File: src/rtl/mem_arb_pkg.sv
// Shared types and constants for the unified instruction/data memory arbiter.
//   owner_e   : which port owns the response returning this cycle
//   rsp_tag_t : registered response tag {owner, is_read, err}
//   BAD_INSTR / DATA_ERR_RDATA : read data returned for out-of-range accesses
package mem_arb_pkg;

  typedef enum logic [1:0] {
    OWN_NONE = 2'd0,
    OWN_I    = 2'd1,
    OWN_D    = 2'd2
  } owner_e;

  typedef struct packed {
    owner_e owner;
    logic   is_read;
    logic   err;
  } rsp_tag_t;

  localparam logic [31:0] BAD_INSTR      = 32'hdeadbeef;
  localparam logic [31:0] DATA_ERR_RDATA = 32'h0;

endpackage

File: src/rtl/arb_starve_ctr.sv
// Priority decision between fetch and data with a starvation guard.
// Data wins conflicts until fetch has been denied STARVE_LIMIT cycles in a
// row; then fetch wins once and the wait count clears.
//   clk, rst       : clock, synchronous active-high reset
//   i_req, d_req   : fetch / data requests
//   sel_i, sel_d   : one-hot (or zero) grant selects, combinational
module arb_starve_ctr #(
  parameter int STARVE_LIMIT = 4
) (
  input  logic clk,
  input  logic rst,
  input  logic i_req,
  input  logic d_req,
  output logic sel_i,
  output logic sel_d
);

  localparam logic [3:0] LIMIT = 4'(STARVE_LIMIT);

  logic [3:0] wait_cnt_q, wait_cnt_d;

  assign sel_i = !rst && i_req && (!d_req || (wait_cnt_q == LIMIT));
  assign sel_d = !rst && d_req && !sel_i;

  // Counts consecutive denied fetch cycles; saturates at LIMIT so the
  // compare above stays exact.
  always_comb begin
    wait_cnt_d = wait_cnt_q;
    if (!i_req || sel_i) begin
      wait_cnt_d = 4'd0;
    end else if (wait_cnt_q != LIMIT) begin
      wait_cnt_d = wait_cnt_q + 4'd1;
    end
  end

  always_ff @(posedge clk) begin
    if (rst) begin
      wait_cnt_q <= 4'd0;
    end else begin
      wait_cnt_q <= wait_cnt_d;
    end
  end

endmodule

File: src/rtl/unified_mem_arbiter.sv
// Shares one single-port synchronous SRAM (1-cycle read latency) between the
// CPU fetch port and data port. One access per cycle, response one cycle
// after grant, out-of-range accesses flagged and kept off the SRAM.
//   clk, rst                     : clock, synchronous active-high reset
//   i_req/i_addr -> i_gnt        : fetch request (read only), byte address
//   i_rvalid/i_rdata/i_err       : fetch response
//   d_req/d_addr/d_wen/d_wdata   : data request, d_wen==0 means read
//   d_gnt, d_rvalid/d_rdata/d_err: data grant and response
//   m_en/m_addr/m_wen/m_wdata    : SRAM drive; m_rdata returns next cycle
//   conflict_cnt                 : saturating count of i_req && d_req cycles
module unified_mem_arbiter
  import mem_arb_pkg::*;
#(
  parameter int MEM_WORDS    = 1024,
  parameter int ADDR_W       = 10,
  parameter int STARVE_LIMIT = 4,
  parameter int CNT_W        = 16
) (
  input  logic              clk,
  input  logic              rst,
  input  logic              i_req,
  input  logic [31:0]       i_addr,
  output logic              i_gnt,
  output logic              i_rvalid,
  output logic [31:0]       i_rdata,
  output logic              i_err,
  input  logic              d_req,
  input  logic [31:0]       d_addr,
  input  logic [3:0]        d_wen,
  input  logic [31:0]       d_wdata,
  output logic              d_gnt,
  output logic              d_rvalid,
  output logic [31:0]       d_rdata,
  output logic              d_err,
  output logic              m_en,
  output logic [ADDR_W-1:0] m_addr,
  output logic [3:0]        m_wen,
  output logic [31:0]       m_wdata,
  input  logic [31:0]       m_rdata,
  output logic [CNT_W-1:0]  conflict_cnt
);

  localparam logic [31:0] MEM_BYTES = 32'(4 * MEM_WORDS);

  logic        sel_i, sel_d;
  logic [31:0] acc_addr;
  logic        acc_err;
  rsp_tag_t    tag_q, tag_d;
  logic [CNT_W-1:0] cnt_q, cnt_d;

  arb_starve_ctr #(
    .STARVE_LIMIT(STARVE_LIMIT)
  ) u_arb (
    .clk  (clk),
    .rst  (rst),
    .i_req(i_req),
    .d_req(d_req),
    .sel_i(sel_i),
    .sel_d(sel_d)
  );

  assign i_gnt = sel_i;
  assign d_gnt = sel_d;

  // SRAM drive: out-of-range accesses are granted but never reach the SRAM.
  assign acc_addr = sel_i ? i_addr : d_addr;
  assign acc_err  = (acc_addr >= MEM_BYTES);
  assign m_en     = (sel_i || sel_d) && !acc_err;
  assign m_addr   = acc_addr[ADDR_W+1:2];
  assign m_wen    = (sel_d && !acc_err) ? d_wen : 4'b0000;
  assign m_wdata  = d_wdata;

  always_comb begin
    tag_d = '{owner: OWN_NONE, is_read: 1'b0, err: 1'b0};
    if (sel_i) begin
      tag_d = '{owner: OWN_I, is_read: 1'b1, err: acc_err};
    end else if (sel_d) begin
      tag_d = '{owner: OWN_D, is_read: (d_wen == 4'b0000), err: acc_err};
    end
  end

  always_comb begin
    cnt_d = cnt_q;
    if (i_req && d_req && (cnt_q != {CNT_W{1'b1}})) begin
      cnt_d = cnt_q + CNT_W'(1);
    end
  end

  // Response stage: tag captured at grant, data muxed from m_rdata next cycle.
  always_ff @(posedge clk) begin
    if (rst) begin
      tag_q <= '{owner: OWN_NONE, is_read: 1'b0, err: 1'b0};
      cnt_q <= '0;
    end else begin
      tag_q <= tag_d;
      cnt_q <= cnt_d;
    end
  end

  assign i_rvalid = (tag_q.owner == OWN_I);
  assign i_err    = i_rvalid && tag_q.err;
  assign i_rdata  = !i_rvalid ? 32'h0 : (tag_q.err ? BAD_INSTR : m_rdata);

  assign d_rvalid = (tag_q.owner == OWN_D);
  assign d_err    = d_rvalid && tag_q.err;
  assign d_rdata  = !(d_rvalid && tag_q.is_read) ? 32'h0
                  : (tag_q.err ? DATA_ERR_RDATA : m_rdata);

  assign conflict_cnt = cnt_q;

endmodule

File: config.mk
export PLATFORM = ihp-sg13g2
export DESIGN_NAME = unified_mem_arbiter
export DESIGN_NICKNAME = d
export VERILOG_FILES = /design/src/rtl/mem_arb_pkg.sv /design/src/rtl/arb_starve_ctr.sv /design/src/rtl/unified_mem_arbiter.sv
export SDC_FILE = /design/constraint.sdc
export NUM_CORES = 1
export LEC_CHECK = 0
export BUFFER_PORTS_ARGS = -buffer_cell sg13g2_buf_4
export CAP_MARGIN = 10
export CORE_ASPECT_RATIO = 0.75
export CORE_MARGIN = 25
export CORE_UTILIZATION = 30
export DETAILED_ROUTE_END_ITERATION = 8
export GPL_TIMING_DRIVEN = 0
export PLACE_DENSITY = 0.79
export SLEW_MARGIN = 40
export SYNTH_ARGS = -nofsm -noshare
export SYNTH_HDL_FRONTEND = slang
export SYNTH_SLANG_ARGS = --single-unit
export TNS_END_PERCENT = 10
File: constraint.sdc
create_clock -name clk -period 1.23 [get_ports clk]
set_input_delay 0.0615 -clock clk [delete_from_list [all_inputs] [get_ports clk]]
set_output_delay 0.0615 -clock clk [all_outputs]
set_load 0.01 [all_outputs]
==> qor.csv, run 1 <==
metric,value,unit
startpoint,u_arb.wait_cnt_q[1],
core,11400,µm²
slew_violations,0,
fillers,596,
io_buffer_count,232,
synth.top_cell.area_share,32.8,%
r2r-end,conflict_cnt[5],
crit_required,1.17,ns
final_nets,718,
drv_cap,0,
synth_compound_area_share,11.8,%
p_leak,311,nW
p_int,1.55,mW
grt_pass1_wl,25100,µm
yosysTopAreaCell,dfrbpq_1,
fin_setup_tns,-0.0278,ns
clock_sinks,24,
synth_cells,287,
violations,negative setup slack,
worstPathArrival,1.19,ns
fp.dieH,145,µm
p_comb_share,27.6,%
gr-usage-all-layers,9.15,%
drc,0,
place_congestion,0.709,
cts_root_buf,buf_4,
ant_nets,0,
drv_fanout,0,
fmax,800,MHz
netlist_area,3590,µm²
criticalPathCategory,reg2out,
cp-endpoint,m_addr[1],
cts_made_buffers,5,
synth_mux_area_share,5.57,%
drtPass1Iterations,4,
hp-class,in2reg,
drt_wl_total,18700,µm
peakVddDrop,3280,µV
synth_ff_type,dfrbpq_1,
grt_pass1_vias,2783,
r2r_cells,8,
switchingPower,0.352,mW
diodes,0,
drive_gt1_share,47.2,%
ys_types,26,
dp_hpwl,16900,µm
overflow,0,
pwr-share-clk,16.0,%
setup_violations,3,
power,1.90,mW
status,finished with violations,
viasPerCell,4.86,
die_area,25500,µm²
syn_area_per_cell,12.5,µm²
ioPinCount,269,
row_count,24,
p_sw_share,18.5,%
rsz0062_at_grt,true,
p_seq_share,56.4,%
h-tree-depth,2,
ys_seq_area_share,32.8,%
grt_start_max_net_pins,9,
slew_headroom,88.8,%
die_w,176,µm
crit_path_start_kind,flip-flop,
fin_ws,-0.0201,ns
synth_comb_area_leader,simple AND/OR/NAND/NOR gates,
cts_hold_buf,0,
r2r-start,conflict_cnt[2],
wl_per_cell,32.2,µm
yosys_register_bits,24,
synthTopCellsByArea,"dfrbpq_1 (33%), and2_1 (13%), a21oi_1 (8.6%), buf_1 (8.5%), mux2_1 (5.6%)",
skew,0.00553,ns
power_density,249,nW/µm²
clkLatencyLatePin,0.19,ns
start_util,31.4,%
tritoncts,done,
finalHoldViolCount,0,
synth-simple-area-share,32.1,%
path_clk_slew,0.05,ns
vias,2821,
tapCellCount,0,
syn_to_final_growth,113,%
drtIter0Drc,137,
worst_pin_slew,0.280,ns
ctsLongestPathBuffers,2,
antenna_found_initial,0,
worst-path-max-fanout,4,
critPathCaptureType,primary output,
r2r_setup_slack,0.04,ns
synth-xor-area-share,3.64,%
min_period,1.25,ns
fin_crit_sh,102,%
ys.warnings.count,1,
worst max-delay path, stage by stage, from the launching register on:
cell	delay, ns
dfrbpq_2	0.19
or2_1	0.11
o21ai_1	0.15
nand2_2	0.12
buf_8	0.11
buf_1	0.07
mux2_1	0.16
buf_8	0.09
registers in the layout (all words and copies together) (netlist names):
signal	cells
u_arb.wait_cnt_q	4
tag_q	4
conflict_cnt	16
synth_stat cells, drive strengths merged (2+ instances only):
| master | n |
|---|---|
| and2 | 51 |
| buf | 43 |
| a21oi | 35 |
| inv | 34 |
| dfrbpq | 24 |
| nor2 | 16 |
| nor4 | 12 |
| mux2 | 11 |
| nand2 | 8 |
| and3 | 7 |
| nand3 | 7 |
| nand4 | 6 |
| a21o | 5 |
| xor2 | 5 |
| nor2b | 4 |
| o21ai | 4 |
| xnor2 | 4 |
| nand2b | 3 |
| nor3 | 3 |
| and4 | 2 |
per-layer routing:
layer   global-route usage (%)  routed length [µm]  part of all wire (%)  up-vias
Metal1                       -                   -                     -     1498
Metal2                    21.8                9530                    51     1283
Metal3                    15.4                8880                    48       40
Metal4                       0                 257                   1.4        0
Metal5                       0                   0                     0        -
cell families (layout without fill, tap and decap cells):
kind of cell / count (synthesis) / in the layout
mux: 11 / 11
xor+xnor: 9 / 9
simple gates: 121 / 121
flops: 24 / 24
other cells: 1 / 24
buf+inv: 77 / 347
compound gates: 44 / 44
worst min-delay path by stage:
stage	cells after the start	startpoint	endpoint
floorplan	1	rst	conflict_cnt[0]
global placement	2	rst	conflict_cnt[14]
detailed placement	2	rst	conflict_cnt[0]
CTS	2	rst	conflict_cnt[14]
global route	2	rst	conflict_cnt[14]
finish	2	rst	conflict_cnt[14]
power groups by stage:
stage	clock [mW]	combinational (mW)	sequential, mW
floorplan	0	0.131	1.08
global placement	0	0.476	1.08
detailed placement	0	0.492	1.09
CTS	0.317	0.500	1.07
global route	0.346	0.560	1.07
finish	0.304	0.525	1.07
cell usage in the layout (no fill, tap or decap), types with 5 or more instances in the layout:
master,instances
and2_1,51
nand3_1,7
nor4_1,10
tiehi,24
inv_1,33
nand2_1,7
buf_2,9
dfrbpq_1,16
mux2_1,11
buf_4,235
buf_1,60
buf_8,8
nand4_1,6
a21o_1,5
a21oi_1,31
and3_1,5
xor2_1,5
nor2_1,14
dfrbpq_2,8
timing repair:
action                     4_1_cts  5_1_grt
gates resized for setup         20       25
setup endpoints to repair       56       71
setup buffers                    6       18
pin swaps                        6       11
through the flow:
stage	cells	util [%]	setup slack (ns)	hold WS [ns]	cell area (µm²)
detailed placement	552	63.0	-0.136	0.222	7190
global placement	542	62.4	-0.0699	0.220	7120
floorplan	310	-	0.0780	0.120	3750
finish	580	67.0	-0.0201	0.0284	7650
global route	580	67.0	-0.117	0.0219	7650
CTS	563	64.6	-0.00181	0.0212	7370
cell type report:
class | count | area, µm² | area share (%)
multi-input combinational | 185 | 1930 | 25.3
inverter | 34 | 187 | 2.44
timing repair buffer | 266 | 3760 | 49.2
buffer | 42 | 327 | 4.27
clock buffer | 5 | 72.6 | 0.949
tie | 24 | 174 | 2.28
sequential | 24 | 1190 | 15.6
Power figures use the tool's default switching activity.
==> inputs of run 2 (changes only) <==
- RECOVER_POWER: unset -> 25
==> run 2 against run 1 <==
  * The flow still finishes with violations (negative setup slack)
  * Non-clock buffer count unchanged
  * Cell area fell by 2.5%
  * First-iteration DRC count increased by 1.5%
  * Wire length grew 0.48%
  * Die area unchanged
  * Highest routed layer unchanged
==> qor.csv, run 2 (synthesis gave the netlist of run 1 again) <==
metric,value,unit,change
status,finished with violations,,
violations,negative setup slack,,
layout_common_cells,"buf_4 (204), buf_1 (86), and2_1 (51), inv_1 (33), a21oi_1 (31)",,
fmax,800,MHz,unchanged
gr-usage-all-layers,9.15,%,unchanged
crit_family,buffers and inverters,,
max_stage_delay,0.19,ns,about the same
criticalPathCategory,reg2out,,
min_period,1.25,ns,unchanged
row_count,24,,unchanged
drtPass1Iterations,4,,unchanged
fin_ws,-0.0201,ns,unchanged
hp-class,in2reg,,
pre_cts_ws,-0.136,ns,unchanged
grt_pass1_vias,2783,,unchanged
tapCellCount,0,,unchanged
r2r_cells,8,,unchanged
io_buffer_count,232,,unchanged
overflow,0,,unchanged
clkLatencyLatePin,0.19,ns,about the same
diodes,0,,unchanged
path_clk_slew,0.05,ns,about the same
core,11400,µm²,unchanged
hold_ws,0.0284,ns,unchanged
fin_crit_sh,102,%,unchanged
final_nets,718,,unchanged
critPathCaptureType,primary output,,
rsz0062_at_grt,true,,
largest_register_ffs,16,,unchanged
peakVddDrop,3280,µV,about the same
clock_sinks,24,,unchanged
fin_util,65.4,%,-1.7 points
worst-path-max-fanout,4,,unchanged
worst_pin_slew,0.280,ns,unchanged
viasPerCell,4.95,,+1.8%
ctsLongestPathBuffers,2,,unchanged
slew_violations,0,,unchanged
min_to,conflict_cnt[14],,
min_delay_path_depth,2,,unchanged
r2r_setup_slack,0.04,ns,about the same
vias,2871,,+1.8%
setup_violations,3,,unchanged
ioPinCount,269,,unchanged
dr_wl_metal3,8920,µm,+0.51%
start_util,31.4,%,unchanged
fp.dieH,145,µm,unchanged
r2r-end,conflict_cnt[5],,
crit_chain,or2_1 -> o21ai_1 -> nand2_2 -> buf_8 -> buf_1 -> mux2_1 -> buf_8,,
fin_cells,580,,unchanged
wirelength_metal2,9610,µm,+0.81%
die_area,25500,µm²,unchanged
crit_required,1.17,ns,about the same
drtIter0Drc,139,,+1.5%
drv_fanout,0,,unchanged
antenna_found_initial,0,,unchanged
crit_buf_inv,3,,unchanged
drive_gt1_share,41.9,%,-5.3 points
hp-start,rst,,
skew,0.00553,ns,unchanged
dp_hpwl,16900,µm,unchanged
h-tree-depth,2,,unchanged
r2r-start,conflict_cnt[2],,
dp_cells,552,,unchanged
syn_to_final_growth,108,%,
place_congestion,0.709,,unchanged
cts_made_buffers,5,,unchanged
die_w,176,µm,unchanged
drc,0,,unchanged
tritoncts,done,,
drv_cap,0,,unchanged
finalHoldViolCount,0,,unchanged
ant_nets,0,,unchanged
grt_pass1_wl,25100,µm,unchanged
power_density,251,nW/µm²,+0.97%
slew_headroom,88.8,%,unchanged
crit_top_cell,buf_8,,
dr_wl_metal4,224,µm,-13%
wl_per_cell,32.3,µm,+0.48%
p_leak,315,nW,+1.3%
crit_path_start_kind,flip-flop,,
worstPathArrival,1.19,ns,about the same
grt_start_max_net_pins,9,,unchanged
final_common_cell,buf_4,,
cts_root_buf,buf_4,,
critPathSlowestCell,dfrbpq_2,,
drt_wl_total,18800,µm,+0.48%
cts_hold_buf,0,,unchanged
-- run 2: changes by cell type in the layout (fill, tap and decap cells not counted) --
cell,previous run,this run
buf_1,60,86
buf_4,235,204
dlygate4sd2_1,0,5
-- run 2: layout make-up --
| type | count | area [µm²] |
|---|---|---|
| plain buffers | 42 | 327 |
| clock buffers | 5 | 72.6 |
| fillers | 620 | 3950 |
| inverters | 34 | 187 |
| multi-input cells | 185 | 1930 |
| flip-flops and latches | 24 | 1190 |
| tie cells | 24 | 174 |
| repair buffers | 266 | 3570 |
-- run 2: worst max-delay path by stage --
stage / startpoint / end / slack, ns / cells past startpoint
after floorplan: conflict_cnt[2] / conflict_cnt[14] / 0.08 / 5
after global placement: conflict_cnt[2] / conflict_cnt[12] / -0.07 / 5
after detailed placement: u_arb.wait_cnt_q[0] / m_addr[7] / -0.14 / 7
after CTS: tag_q[3] / d_rdata[18] / -0.002 / 7
after global routing: u_arb.wait_cnt_q[1] / m_addr[1] / -0.12 / 7
final: u_arb.wait_cnt_q[1] / m_addr[1] / -0.02 / 7
-- run 2: where the power goes --
part           internal [mW]  switching, mW
Combinational          0.307          0.190
Clock                  0.150          0.154
Sequential              1.07        0.00622
-- run 2: per-stage QoR --
| step | area (µm²) | total power [mW] | setup TNS [ns] |
|---|---|---|---|
| 6_report | 7460 | 1.87 | -0.0278 |
| 5_1_grt | 7460 | 1.95 | -1.69 |
| 4_1_cts | 7370 | 1.89 | -0.00181 |
| 3_5_place_dp | 7190 | 1.58 | -1.73 |
| 3_3_place_gp | 7120 | 1.56 | -0.264 |
| 2_1_floorplan | 3750 | 1.21 | 0 |
-- run 2: worst register-to-register path: stages (launching register included) --
cell and delay (ns):
dfrbpq_2 0.20, nand4_1 0.10, buf_2 0.12, buf_8 0.08, nor4_2 0.19, a21oi_2 0.18, buf_1 0.10, nand3_1 0.05
a21oi_2 0.05
-- run 2: what timing repair did --
item / in CTS / in global routing
gates resized for setup: 20 / 25
endpoints found under the setup margin: 56 / 71
setup buffers: 6 / 18
cloned: 0 / 0
pin swaps: 6 / 11
-- run 2: layer usage --
metal	share of wire, %	vias up	global-route usage (%)
Metal1	-	1497	-
Metal2	51	1330	21.8
Metal3	48	44	15.4
Metal4	1.2	0	0
Metal5	0	-	0
